<file path="src/rtl/text_pkg.sv">
// ---------------------------------------------------------------------------
// text_pkg
// Shared constants and types for the text-screen write engine: screen
// geometry, the control codes the writer interprets, the writer FSM state
// enum and the RAM cell address packing helper.
// ---------------------------------------------------------------------------
package text_pkg;

    localparam int COLS   = 80;
    localparam int ROWS   = 60;
    localparam int COL_W  = 7;
    localparam int ROW_W  = 6;
    localparam int ADDR_W = ROW_W + COL_W + 1;

    localparam logic [COL_W-1:0] LAST_COL = COL_W'(COLS - 1);
    localparam logic [ROW_W-1:0] LAST_ROW = ROW_W'(ROWS - 1);

    // Attribute written by clears: white foreground, black background.
    localparam logic [7:0] DEFAULT_META = 8'h07;

    localparam logic [7:0] CH_BS    = 8'h08;
    localparam logic [7:0] CH_LF    = 8'h0A;
    localparam logic [7:0] CH_FF    = 8'h0C;
    localparam logic [7:0] CH_CR    = 8'h0D;
    localparam logic [7:0] CH_SPACE = 8'h20;

    typedef enum logic [2:0] {
        IDLE,
        WR_ASCII,
        WR_META,
        CLR_ROW,
        CLR_ALL
    } writer_state_e;

    // RAM address layout: {row, col, sel}; sel 0 = ASCII byte, 1 = meta byte.
    function automatic logic [ADDR_W-1:0] cell_addr(input logic [ROW_W-1:0] row,
                                                    input logic [COL_W-1:0] col,
                                                    input logic             sel);
        return {row, col, sel};
    endfunction

endpackage

</file>
<file path="src/rtl/text_cursor.sv">
// ---------------------------------------------------------------------------
// text_cursor
// Hardware cursor (column/row registers) for the text writer.
// Ports:
//   clk_25, reset          clock, asynchronous active-high reset
//   cmd_inc                advance one cell, wrapping to the next row at the end
//   cmd_wrap               line feed: column 0, next row
//   cmd_back               backspace: column - 1, stops at column 0
//   cmd_home               column 0, row 0
//   cmd_cr                 carriage return: column 0
//   col, row               current cursor position
//   row_next               row the cursor will hold after this cycle's command
//   last_col               cursor is in the last column
// Commands are mutually exclusive in normal use; home has priority.
// ---------------------------------------------------------------------------
module text_cursor
    import text_pkg::*;
(
    input  logic             clk_25,
    input  logic             reset,
    input  logic             cmd_inc,
    input  logic             cmd_wrap,
    input  logic             cmd_back,
    input  logic             cmd_home,
    input  logic             cmd_cr,
    output logic [COL_W-1:0] col,
    output logic [ROW_W-1:0] row,
    output logic [ROW_W-1:0] row_next,
    output logic             last_col
);

    logic [COL_W-1:0] col_q, col_d;
    logic [ROW_W-1:0] row_q, row_d;
    logic             last_row;
    logic [ROW_W-1:0] row_wrapped;

    assign last_col    = (col_q == LAST_COL);
    assign last_row    = (row_q == LAST_ROW);
    // No scrolling: moving past the bottom row lands on row 0.
    assign row_wrapped = last_row ? '0 : row_q + 1'b1;

    always_comb begin
        // NOTE: every signal assigned here gets a default first so no path
        // leaves it unassigned, which would infer a latch.
        col_d = col_q;
        row_d = row_q;
        if (cmd_home) begin
            col_d = '0;
            row_d = '0;
        end else if (cmd_wrap) begin
            col_d = '0;
            row_d = row_wrapped;
        end else if (cmd_inc) begin
            if (last_col) begin
                col_d = '0;
                row_d = row_wrapped;
            end else begin
                col_d = col_q + 1'b1;
            end
        end else if (cmd_back) begin
            if (col_q != '0) begin
                col_d = col_q - 1'b1;
            end
        end else if (cmd_cr) begin
            col_d = '0;
        end
    end

    always_ff @(posedge clk_25 or posedge reset) begin
        // NOTE: sequential state uses non-blocking assignments so every flop
        // samples pre-edge values regardless of block ordering.
        if (reset) begin
            col_q <= '0;
            row_q <= '0;
        end else begin
            col_q <= col_d;
            row_q <= row_d;
        end
    end

    assign col      = col_q;
    assign row      = row_q;
    assign row_next = row_d;

endmodule

</file>
<file path="src/rtl/text_writer.sv">
// ---------------------------------------------------------------------------
// text_writer
// Write-side engine for the 80x60 text screen RAM. Accepts ASCII + meta
// bytes over valid/ready, writes them at the cursor and interprets CR, LF,
// BS and FF. Entering a new row (LF or auto-wrap) blanks that row; FF
// blanks the whole screen and homes the cursor.
// Ports:
//   clk_25, reset          clock, asynchronous active-high reset
//   char_in, meta_in       character code and attribute (meta bit 7 dropped)
//   char_valid/char_ready  input handshake; ready only while IDLE
//   ram_addr/data/wr_en    registered RAM write port, {row,col,sel} address
//   cursor_col/cursor_row  current cursor position
//   busy                   not IDLE (inverse of char_ready)
// ---------------------------------------------------------------------------
module text_writer
    import text_pkg::*;
(
    input  logic        clk_25,
    input  logic        reset,
    input  logic [7:0]  char_in,
    input  logic [7:0]  meta_in,
    input  logic        char_valid,
    output logic        char_ready,
    output logic [13:0] ram_addr,
    output logic [7:0]  ram_data,
    output logic        ram_wr_en,
    output logic [6:0]  cursor_col,
    output logic [5:0]  cursor_row,
    output logic        busy
);

    writer_state_e state_q, state_d;

    logic [7:0]        meta_q, meta_d;
    logic [COL_W-1:0]  clr_col_q, clr_col_d;
    logic [ROW_W-1:0]  clr_row_q, clr_row_d;
    logic              clr_sel_q, clr_sel_d;

    logic              ram_wr_en_q, ram_wr_en_d;
    logic [ADDR_W-1:0] ram_addr_q, ram_addr_d;
    logic [7:0]        ram_data_q, ram_data_d;

    logic              accept;
    logic              sweep_row_end;
    logic              clearing;

    logic              cur_inc, cur_wrap, cur_back, cur_home, cur_cr;
    logic [COL_W-1:0]  cur_col;
    logic [ROW_W-1:0]  cur_row, cur_row_next;
    logic              cur_last_col;

    text_cursor u_cursor (
        .clk_25   (clk_25),
        .reset    (reset),
        .cmd_inc  (cur_inc),
        .cmd_wrap (cur_wrap),
        .cmd_back (cur_back),
        .cmd_home (cur_home),
        .cmd_cr   (cur_cr),
        .col      (cur_col),
        .row      (cur_row),
        .row_next (cur_row_next),
        .last_col (cur_last_col)
    );

    assign accept        = char_valid && (state_q == IDLE);
    assign clearing      = (state_q == CLR_ROW) || (state_q == CLR_ALL);
    // The port is currently writing the meta byte of the last column.
    assign sweep_row_end = (clr_col_q == LAST_COL) && clr_sel_q;

    // ---------------- state register ----------------
    always_ff @(posedge clk_25 or posedge reset) begin
        if (reset) begin
            state_q     <= IDLE;
            meta_q      <= '0;
            clr_col_q   <= '0;
            clr_row_q   <= '0;
            clr_sel_q   <= 1'b0;
            ram_wr_en_q <= 1'b0;
            ram_addr_q  <= '0;
            ram_data_q  <= '0;
        end else begin
            state_q     <= state_d;
            meta_q      <= meta_d;
            clr_col_q   <= clr_col_d;
            clr_row_q   <= clr_row_d;
            clr_sel_q   <= clr_sel_d;
            ram_wr_en_q <= ram_wr_en_d;
            ram_addr_q  <= ram_addr_d;
            ram_data_q  <= ram_data_d;
        end
    end

    // ---------------- next-state logic ----------------
    always_comb begin
        state_d = state_q;
        case (state_q)
            IDLE: begin
                if (accept) begin
                    case (char_in)
                        CH_CR, CH_BS: state_d = IDLE;
                        CH_LF:        state_d = CLR_ROW;
                        CH_FF:        state_d = CLR_ALL;
                        default:      state_d = WR_ASCII;
                    endcase
                end
            end
            WR_ASCII: state_d = WR_META;
            // Writing into the last column wraps onto a fresh row to blank.
            WR_META:  state_d = cur_last_col ? CLR_ROW : IDLE;
            CLR_ROW:  if (sweep_row_end) state_d = IDLE;
            CLR_ALL:  if (sweep_row_end && (clr_row_q == LAST_ROW)) state_d = IDLE;
            default:  state_d = IDLE;
        endcase
    end

    // ---------------- output / datapath logic ----------------
    always_comb begin
        cur_inc     = 1'b0;
        cur_wrap    = 1'b0;
        cur_back    = 1'b0;
        cur_home    = 1'b0;
        cur_cr      = 1'b0;
        meta_d      = meta_q;
        clr_col_d   = '0;
        clr_row_d   = '0;
        clr_sel_d   = 1'b0;
        ram_wr_en_d = 1'b0;
        ram_addr_d  = ram_addr_q;
        ram_data_d  = ram_data_q;

        // Cursor commands.
        case (state_q)
            IDLE: begin
                if (accept) begin
                    meta_d = meta_in & 8'h7F;
                    case (char_in)
                        CH_CR:   cur_cr   = 1'b1;
                        CH_BS:   cur_back = 1'b1;
                        CH_LF:   cur_wrap = 1'b1;
                        default: ;
                    endcase
                end
            end
            WR_META: cur_inc = 1'b1;
            CLR_ALL: cur_home = (state_d == IDLE);
            default: ;
        endcase

        // Sweep counters track the cell on the port; they rest at zero
        // outside a sweep so each sweep starts from column 0, sel 0.
        if (clearing) begin
            clr_col_d = clr_col_q;
            clr_row_d = clr_row_q;
            clr_sel_d = ~clr_sel_q;
            if (clr_sel_q) begin
                if (clr_col_q == LAST_COL) begin
                    clr_col_d = '0;
                    clr_row_d = (clr_row_q == LAST_ROW) ? '0 : clr_row_q + 1'b1;
                end else begin
                    clr_col_d = clr_col_q + 1'b1;
                end
            end
        end

        // The RAM port is loaded with the write belonging to the next state.
        case (state_d)
            WR_ASCII: begin
                ram_wr_en_d = 1'b1;
                ram_addr_d  = cell_addr(cur_row, cur_col, 1'b0);
                ram_data_d  = char_in;
            end
            WR_META: begin
                ram_wr_en_d = 1'b1;
                ram_addr_d  = cell_addr(cur_row, cur_col, 1'b1);
                ram_data_d  = meta_q;
            end
            CLR_ROW: begin
                ram_wr_en_d = 1'b1;
                ram_addr_d  = cell_addr(cur_row_next, clr_col_d, clr_sel_d);
                ram_data_d  = clr_sel_d ? DEFAULT_META : CH_SPACE;
            end
            CLR_ALL: begin
                ram_wr_en_d = 1'b1;
                ram_addr_d  = cell_addr(clr_row_d, clr_col_d, clr_sel_d);
                ram_data_d  = clr_sel_d ? DEFAULT_META : CH_SPACE;
            end
            default: ;
        endcase
    end

    assign char_ready = (state_q == IDLE);
    assign busy       = (state_q != IDLE);
    assign ram_wr_en  = ram_wr_en_q;
    assign ram_addr   = ram_addr_q;
    assign ram_data   = ram_data_q;
    assign cursor_col = cur_col;
    assign cursor_row = cur_row;

endmodule
</file>
<file path="config.mk">
export PLATFORM = ihp-sg13g2
export DESIGN_NAME = text_writer
export DESIGN_NICKNAME = d
export VERILOG_FILES = /design/src/rtl/text_pkg.sv /design/src/rtl/text_cursor.sv /design/src/rtl/text_writer.sv
export SDC_FILE = /design/constraint.sdc
export NUM_CORES = 1
export LEC_CHECK = 0
export BUFFER_PORTS_ARGS = -buffer_cell sg13g2_buf_2
export CAP_MARGIN = 20
export CELL_PAD_IN_SITES_DETAIL_PLACEMENT = 1
export CELL_PAD_IN_SITES_GLOBAL_PLACEMENT = 2
export CORE_ASPECT_RATIO = 1.25
export CORE_MARGIN = 20
export CORE_UTILIZATION = 37
export DETAILED_ROUTE_END_ITERATION = 10
export PLACE_DENSITY = 0.92
export SLEW_MARGIN = 40
export SYNTH_ARGS = -nofsm -noshare
export SYNTH_HDL_FRONTEND = slang
export SYNTH_SLANG_ARGS = --single-unit
</file>
<file path="constraint.sdc">
create_clock -name clk_25 -period 1.9 [get_ports clk_25]
set_input_delay 0.38 -clock clk_25 [delete_from_list [all_inputs] [get_ports clk_25]]
set_output_delay 0.38 -clock clk_25 [all_outputs]
set_load 0.1 [all_outputs]
</file>
-- After elaboration in Yosys (flattened, before gate mapping)
Index checks and enable logic that the tools add are counted.
- add/sub/neg operators: 5
- equality and inequality tests: 17
- multiplexer cells: 41
- bitwise operators: 1
- reduce and logical (&&, ||, !) cells: 16
- operator list (cell ; count):
    $mux W7 ; 10
    $mux W6 ; 10
    $pmux W14 S4 ; 1
    $eq A8 B4 Y1 const B ; 4
    $pmux W8 S3 ; 1
    $pmux W3 S5 ; 1
    $add A7 B1 Y7 const B ; 2
    $eq A7 B7 Y1 const B ; 2
    $mux W1 ; 13
    $add A6 B1 Y6 const B ; 2
    $eq A3 B2 Y1 const B ; 4
    $eq A6 B6 Y1 const B ; 2
    $mux W3 ; 3
    $pmux W3 S3 ; 1
    $reduce_bool A7 Y1 ; 1
    $sub A7 B1 Y7 const B ; 1
    $eq A3 B1 Y1 const B ; 2
    $eq A3 B3 Y1 const B ; 2
    $logic_not A3 Y1 ; 2
    $reduce_bool A3 Y1 ; 2
    $ne A5 B3 Y1 const B ; 1
    $reduce_bool A5 Y1 ; 1
    $reduce_and A2 Y1 ; 2
    $reduce_bool A4 Y1 ; 1
    other kinds (6) ; 9
- register bits: 60
- output and inout port bits: 38
- logic and storage cells: 90

-- Longest topological paths before layout
Gate-level depths: netlist of the first run.
- depth in word-level cells: 9
- depth in mapped cells: 11

-- Cells and area by module
A second synthesis of the first run with hierarchy kept.
- cells, all modules: 365
- area, all modules: 5945.0 sq um
- modules (own cells, without submodules) (module ; times used ; cells an instance ; area each (sq um) ; seq. area each (sq um)):
    text_writer ; 1 ; 243 ; 4275.9 ; 2302.5
    text_cursor ; 1 ; 122 ; 1669.1 ; 636.9

-- Least setup slack after synthesis of the first run
OpenSTA, ideal clock, no wires.
- path type: flip-flop to flip-flop
- from: reg state_q[2]
- to: reg u_cursor.col_q[4] (netlist: u_cursor.col[4])
- library setup time: 0.117 ns
- arrival: 2.016 ns
- setup slack: -0.233 ns
- cell stages (with the launch flop): 12
- clock period less this slack: 2.133 ns
- cell sequence: dfrbpq_1 or3_1 buf_1 inv_1 nand3_1 or2_1 buf_1 nor2_1 or2_1 buf_2 nand2b_1 a21o_1
- word-level cells in the longest chain between the ends: 8
- RTL lines (what ; RTL line ; source):
    start: declaration ; text_writer.sv:32 ; writer_state_e state_q, state_d;
    start signal: assignment ; text_writer.sv:83 ; state_q <= state_d;
    $logic_not A3 Y1 (*) ; n/a ;
    named net char_ready ; text_writer.sv:23 ; output logic char_ready,
    $logic_and A1 B1 Y1 ; text_writer.sv:66 ; assign accept = char_valid && (state_q == IDLE);
    $mux W3 or $mux W1 (tied branches) ; text_writer.sv:99, text_writer.sv:135 ;
    $pmux W3 S5 or $mux W1 (tied branches) ; text_writer.sv:97, text_writer.sv:133 ;
    $logic_not A3 Y1 or $mux W7 (tied branches) ; text_writer.sv:146, text_cursor.sv:60 ;
    $mux W1 or $mux W7 (tied branches) ; text_writer.sv:133, text_cursor.sv:53 ;
    $ne A5 B3 Y1 (no source line), or another cell as far along ; n/a ;
    $reduce_and A2 Y1 (no source line) or $mux W7 (tied branches) ; n/a ;
    end signal: assignment ; text_cursor.sv:76 ; col_q <= col_d;
    end: declaration ; text_cursor.sv:32 ; logic [COL_W-1:0] col_q, col_d;
The timed path passes the listed nets; every way through them passes the cells marked *.
A chain may end at the register's enable or synchronous reset.

-- Final worst setup path of the first run
- from: reg clr_sel_q
- to: reg ram_addr_q[2] (netlist: ram_addr[2])
- word-level cells in the longest chain between the ends: 6
- RTL lines (what ; RTL line ; source):
    start: declaration ; text_writer.sv:37 ; logic clr_sel_q, clr_sel_d;
    start signal: assignment ; text_writer.sv:87 ; clr_sel_q <= clr_sel_d;
    $logic_and A1 B1 Y1 ; text_writer.sv:69 ; assign sweep_row_end = (clr_col_q == LAST_COL) && clr_sel_q;
    $logic_and A1 B1 Y1 ; text_writer.sv:112 ; CLR_ALL: if (sweep_row_end && (clr_row_q == LAST_ROW)) state_d = IDLE;
    $mux W3 ; text_writer.sv:112 ;
    $pmux W3 S5 ; text_writer.sv:97 ; case (state_q)
    $eq A3 B3 Y1, or another cell as far along ; text_writer.sv:167 ; case (state_d)
    $pmux W14 S4 or $reduce_bool A4 Y1 (tied branches) ; n/a ;
    end signal: assignment ; text_writer.sv:89 ; ram_addr_q <= ram_addr_d;
    end: declaration ; text_writer.sv:40 ; logic [ADDR_W-1:0] ram_addr_q, ram_addr_d;
Several ways; a longest one is shown, not always the timed one.

==> flow_summary_export.csv, run 1 <==
group,metric,value,unit
grt,grt_pass1_wl,20.2,mm
critical_path,cp_top_family,"simple AND/OR/NAND/NOR gates",
floorplanning,io-pin-count,57,
layout,fill_cells,1071,
clock_network,path_clk_slew,30,ps
grt,grt_pass1_vias,2987,
synthesis,synth-main-ff-cell,"dfrbpq_1",
placed_design,gp_congestion,0.525,
synthesis,synth_top_area_share,50.4,%
synthesis,synth_seq_cells,60,
floorplanning,core,15200,um^2
grt,grt-ovfl-total,0,
timing,finalClockSkew,5.19,ps
floorplanning,fp-row-count,36,
timing,worstMarginPinSlew,343,ps
critical_path,cp_num_buf_inv,1,
clock_network,cts_resized,0,
synthesis,synth_top_cell_by_area,"dfrbpq_1",
power,clkPwrFrac,18.2,%
timing,fin_tns_setup,0,ps
synthesis,syn_area,5830,um^2
clock_network,cts-buffers-inserted,17,
power,pwr-share-seq,42.8,%
synthesis,synthTopCellsByCount,"dfrbpq_1 (60), nor2_1 (40), a21oi_1 (35)",
synthesis,syn-instance-count,353,
clock_network,cts_sinks,60,
power,internal_power,3.42,mW
floorplanning,num_tap_cells,0,
power,p_leak,517,nW
grt,antenna_found_initial,0,
floorplanning,initial_core_util,38.3,%
timing,period_share,92.1,%
timing,layout_setup_ws,149,ps
critical_path,r2r_slack,150,ps
critical_path,endpoint,"ram_addr[2]",
critical_path,crit_path_start_kind,"register",
power,p_switching,2.10,mW
placed_design,io_buffer_count,55,
clock_network,cts_hold_buffers,0,
placed_design,pre_cts_ws,110,ps
timing,max-slew-margin-rel,86.3,%
critical_path,critPathSlowestCell,"and4_1",
critical_path,cp.required,2110,ps
timing,final_max_slew_viol_count,0,
power,ir_drop,10.2,mV
critical_path,cp-end-kind,"register",
critical_path,crit_type,"register to register",
critical_path,rr_startpoint,"clr_sel_q",
drt,viasPerCell,6.29,
job,cap_violations,0,
synthesis,synth_area_per_cell,16.5,um^2
power,power.density,806,nW/um^2
timing,max_freq,571,MHz
floorplanning,die-area,27500,um^2
layout,area_growth,17.3,%
clock_network,clock_latency,340,ps
timing,hold_violations,0,
min_path,min_path_type,"input pin to register",
clock_network,clk_path_buf_depth,2,
drt,wire_per_inst,28.3,um
synthesis,synthMostInstantiatedCell,"dfrbpq_1",
synthesis,synthDistinctLibCells,36,
floorplanning,die_w,152,um
critical_path,cp.arrival,1960,ps
synthesis,ys_top_cells_by_area,"dfrbpq_1 (50%), a21oi_1 (5.4%), nor2_1 (5.0%)",
drt,first_pass_iters,4,
drt,drc,0,
synthesis,yosysWarningCount,1,
drt,num_vias,2822,
layout,nNetsFinal,466,
critical_path,r2r_end,"ram_addr[2]",
drt,totalWireLength,12.7,mm
critical_path,crit_path_max_incr_delay,280,ps
critical_path,crit_start,"clr_sel_q",
power,p_sw_share,38.1,%
layout,antenna_cells,0,
critical_path,cp.depth,7,
synthesis,ys_seq_area_share,50.4,%
clock_network,cts_tree,"done",
power,combPwrFrac,39.0,%
clock_network,ctsRootBufferMaster,"buf_4",
critical_path,cp_max_fo,7,
min_path,holdPathStages,2,
timing,hold_slack,234,ps
run_status,failed_checks,"max-fanout violations",
grt,grt_max_degree,17,
floorplanning,die_h,180,um
critical_path,path_cells,"and4_1 > nand4_1 > nand2_1 > and4_1 > buf_1 > a21oi_1 > a21oi_1",
run_status,outcome,"finished with violations",
grt,grt_usage,6.59,%
timing,setup_viol,0,
drt,drtIter0Drc,133,
synthesis,synth_nets,372,
drt,ant_nets,0,
timing,drv_fanout,1,
layout,drive_gt1_share,18.7,%
timing,period_minus_slack,1750,ps
timing,rsz0062_at_grt,"no",
clock_network,postCtsSetupRepairBufs,0,
clock_network,htreeDepth,4,
placed_design,dp_hpwl,9.91,mm
critical_path,worstRegToRegCells,7,
## sequential cells by signal (all words and copies together), names as in the netlist
name / count
clr_col_q: 7
clr_row_q: 6
clr_sel_q: 1
meta_q: 7
ram_addr: 14
ram_data: 8
ram_wr_en: 1
state_q: 3
u_cursor.col: 7
u_cursor.row: 6
## final cells by class
cell class	instances	area, um^2	share of cell area [%]
clock buffer	17	392	5.73
clock inverter	4	21.8	0.318
inverter	22	127	1.86
multi-input combinational	254	2590	37.9
sequential	60	2940	43.0
timing repair buffer	92	771	11.3
## worst register-to-register path: stages (launching register included)
cell      delay, ps
dfrbpq_1        230
and4_1          260
nand4_1         250
nand2_1         160
and4_1          280
buf_1           210
a21oi_1         140
a21oi_1         100
## through the flow
| step | std cells | cell area, um^2 | util (%) | total power, mW |
|---|---|---|---|---|
| 2_1_floorplan | 353 | 5840 | - | 4.08 |
| 3_3_place_gp | 428 | 6430 | 42.2 | 4.50 |
| 3_5_place_dp | 428 | 6430 | 42.2 | 4.56 |
| 4_1_cts | 449 | 6840 | 44.9 | 5.57 |
| 5_1_grt | 449 | 6840 | 44.9 | 5.78 |
| 6_report | 449 | 6840 | 44.9 | 5.51 |
## worst min-delay path by stage
stage | endpoint | startpoint
CTS | meta_q[5] | meta_in[5]
global placement | ram_addr[7] | ram_addr[7]
detailed placement | ram_addr[7] | ram_addr[7]
floorplan | ram_data[5] | meta_q[5]
finish | meta_q[5] | meta_in[5]
global route | meta_q[1] | meta_in[1]
## cells in the final DEF, fill, tap and decap left out
cell and count:
a21oi_1 35, nor2_2 1, buf_2 57, nor3_2 1, or4_1 1, inv_2 1, xor2_1 4, or3_1 3
buf_4 1, inv_4 1, dfrbpq_1 60, and3_1 1, nand2_1 21, nor2b_1 7, buf_1 35, o21ai_1 26
a21o_1 4, a221oi_1 8, a22oi_1 15, mux4_1 2, nand4_1 9, nor4_2 3, and2_1 12, and2_2 1
nor2_1 40, nand2b_1 10, nand3b_1 2, xnor2_1 3, buf_8 16, and4_1 4, mux2_1 10, inv_1 24
nand2_2 2, nand3_1 11, or2_1 8, nor3_1 7, nor4_1 3
## power groups by stage
stage                     Combinational, mW  Sequential (mW)  Clock (mW)
final                                  2.15             2.36        1.00
after global routing                   2.30             2.40        1.09
after CTS                              2.17             2.37        1.03
after detailed placement               2.17             2.38           0
after global placement                 2.12             2.37           0
after floorplan                       0.885             3.20           0
## per-layer routing
metal,wire length [um],vias up,global-route usage (%)
Metal5,0,-,0
Metal4,182,0,0
Metal3,4830,34,8.91
Metal2,7680,1301,18.6
Metal1,-,1487,-
## cells by family (layout without fill, tap and decap cells)
group	Yosys count	after routing	synth area share, %
AND/OR/NAND/NOR	147	147	23.1
multiplexers	12	12	4.42
flip-flops	60	60	50.4
XOR/XNOR	7	7	1.74
buffers and inverters	39	135	5.23
AO/OA/AOI/OAI	88	88	15.1
(Power assumes the default switching activity.)
==> run 2, diff against run 1 <==
--- a/config.mk
+++ b/config.mk
@@ -14,6 +14,7 @@
 export CORE_UTILIZATION = 37
 export DETAILED_ROUTE_END_ITERATION = 10
 export PLACE_DENSITY = 0.92
+export REMOVE_ABC_BUFFERS = 1
 export SLEW_MARGIN = 40
 export SYNTH_ARGS = -nofsm -noshare
 export SYNTH_HDL_FRONTEND = slang
==> constraint.sdc (replaced) <==
create_clock -name clk_25 -period 1.9 [get_ports clk_25]
set_input_delay 0.285 -clock clk_25 [delete_from_list [all_inputs] [get_ports clk_25]]
set_output_delay 0.285 -clock clk_25 [all_outputs]
set_load 0.1 [all_outputs]
==> flow_summary_export.csv, run 2 (synthesized netlist as in run 1, its figures left out) <==
group,metric,value,unit
run_status,outcome,"finished with violations",
run_status,failed_checks,"max-fanout violations",
drt,highest_layer,"Metal5",
clock_network,postCtsSetupRepairBufs,0,
min_path,min_from,"meta_in[3]",
critical_path,rr_startpoint,"clr_col_q[0]",
floorplanning,core,15200,um^2
power,internal_power,3.46,mW
drt,drc,0,
drt,viasPerCell,6.34,
floorplanning,num_tap_cells,0,
layout,nNetsFinal,466,
power,power.density,809,nW/um^2
grt,grt_pass1_wl,20.6,mm
power,p_leak,514,nW
layout,post-route-cell-area,6870,um^2
floorplanning,die_w,152,um
timing,rsz0062_at_grt,"no",
grt,grt_pass1_vias,3049,
clock_network,ctsRootBufferMaster,"buf_4",
timing,worstMarginPinSlew,338,ps
drt,wl_metal2,7.26,mm
timing,drv_fanout,1,
layout,final_cell_mix,"dfrbpq_1 (60), buf_2 (58), nor2_1 (40), a21oi_1 (35), buf_1 (31)",
clock_network,cts-buffers-inserted,17,
min_path,min_path_type,"input pin to register",
critical_path,cp_max_fo,6,
clock_network,cts_hold_buffers,0,
drt,wire_per_inst,28.7,um
floorplanning,initial_core_util,38.3,%
timing,final_max_slew_viol_count,0,
layout,area_growth,17.7,%
critical_path,crit_path_start_kind,"register",
critical_path,cp-end-kind,"register",
clock_network,clk_path_buf_depth,2,
layout,antenna_cells,0,
placed_design,place_area,6450,um^2
power,pwr-share-seq,42.6,%
critical_path,r2r_end,"ram_addr[12]",
min_path,hold_end,"meta_q[3]",
min_path,holdPathStages,2,
critical_path,crit_type,"register to register",
floorplanning,fp-row-count,36,
power,clkPwrFrac,18.1,%
placed_design,pre_cts_ws,166,ps
drt,drtIter0Drc,163,
critical_path,crit_path_max_incr_delay,290,ps
drt,totalWireLength,12.9,mm
grt,grt_max_degree,17,
timing,max-slew-margin-rel,86.5,%
layout,mostFrequentLayoutCell,"dfrbpq_1",
floorplanning,die-area,27500,um^2
timing,setup_viol,0,
critical_path,cp.required,2100,ps
drt,first_pass_iters,4,
clock_network,htreeDepth,4,
layout,fill_cells,1079,
critical_path,r2r_slack,150,ps
drt,wl_metal4,288,um
grt,grt-ovfl-total,0,
grt,grt_usage,6.65,%
clock_network,cts_sinks,60,
layout,largest_reg_flops,14,
power,p_switching,2.10,mW
placed_design,dp_hpwl,10.2,mm
timing,hold_violations,0,
layout,utilization,45.1,%
drt,wl_metal3,5.30,mm
placed_design,gp_congestion,0.532,
power,ir_drop,5.67,mV
timing,hold_slack,142,ps
layout,drive_gt1_share,19.4,%
floorplanning,io-pin-count,57,
critical_path,cp.arrival,1960,ps
critical_path,path_cells,"and4_1 > nand4_1 > a22oi_1 > nand2_2 > nor3_2 > buf_2 > buf_1 > a221oi_1 > a22oi_1",
clock_network,clock_latency,340,ps
timing,period_share,92.2,%
critical_path,path_common_cell,"a22oi_1",
drt,num_vias,2848,
drt,ant_nets,0,
placed_design,io_buffer_count,55,
power,p_sw_share,37.8,%
layout,regArea,2940,um^2
clock_network,path_clk_slew,30,ps
critical_path,critPathSlowestCell,"nand4_1",
floorplanning,die_h,180,um
grt,antenna_found_initial,0,
timing,max_freq,571,MHz
clock_network,cts_resized,0,
power,combPwrFrac,39.3,%
critical_path,worstRegToRegCells,9,
timing,layout_setup_ws,147,ps
timing,finalClockSkew,4.49,ps
clock_network,cts_tree,"done",
job,cap_violations,0,
layout,multi_input_area,2590,um^2
timing,period_minus_slack,1750,ps
## run 2: critical path: cells and delay by family, from the launching register on
kind / cells / cell delay, ps
buffers and inverters: 2 / 300
DFF: 1 / 220
and+or+nand+nor: 4 / 770
AOI/OAI and AO/OA: 3 / 320
## run 2: area by class of cell
class                   instances  share of cell area (%)
flip-flops and latches         60                    42.8
multi-input cells             254                    37.7
repair buffers                 92                    11.7
clock buffers                  17                    5.71
inverters                      22                    1.77
clock inverters                 4                   0.317
## run 2: metal layers
metal   global-route usage (%)  up-vias
Metal1                       -     1490
Metal2                    18.0     1317
Metal3                    9.58       39
Metal4                       0        2
Metal5                       0        -
## run 2: worst max path at each step
stage	from	endpoint	slack, ps	cells past startpoint
detailed placement	char_in[7]	ram_addr[12]	170	10
global placement	char_in[6]	ram_addr[12]	190	10
floorplan	state_q[2]	ram_addr[10]	-230	9
CTS	clr_col_q[0]	ram_addr[12]	170	9
global route	clr_col_q[0]	ram_addr[12]	60	9
finish	clr_col_q[0]	ram_addr[12]	150	9
## run 2: per-stage QoR
stage,setup TNS [ps],cells,power (mW)
finish,0,449,5.56
global route,0,449,5.80
CTS,0,449,5.60
detailed placement,0,428,4.58
global placement,0,428,4.54
floorplan,-2460,336,3.97
## run 2: power by group through the flow
stage               logic (mW)  clock network [mW]  registers, mW
finish                    2.19                1.00           2.37
global route              2.32                1.08           2.40
CTS                       2.20                1.03           2.37
detailed placement        2.20                   0           2.39
global placement          2.16                   0           2.37
floorplan                0.749                   0           3.22
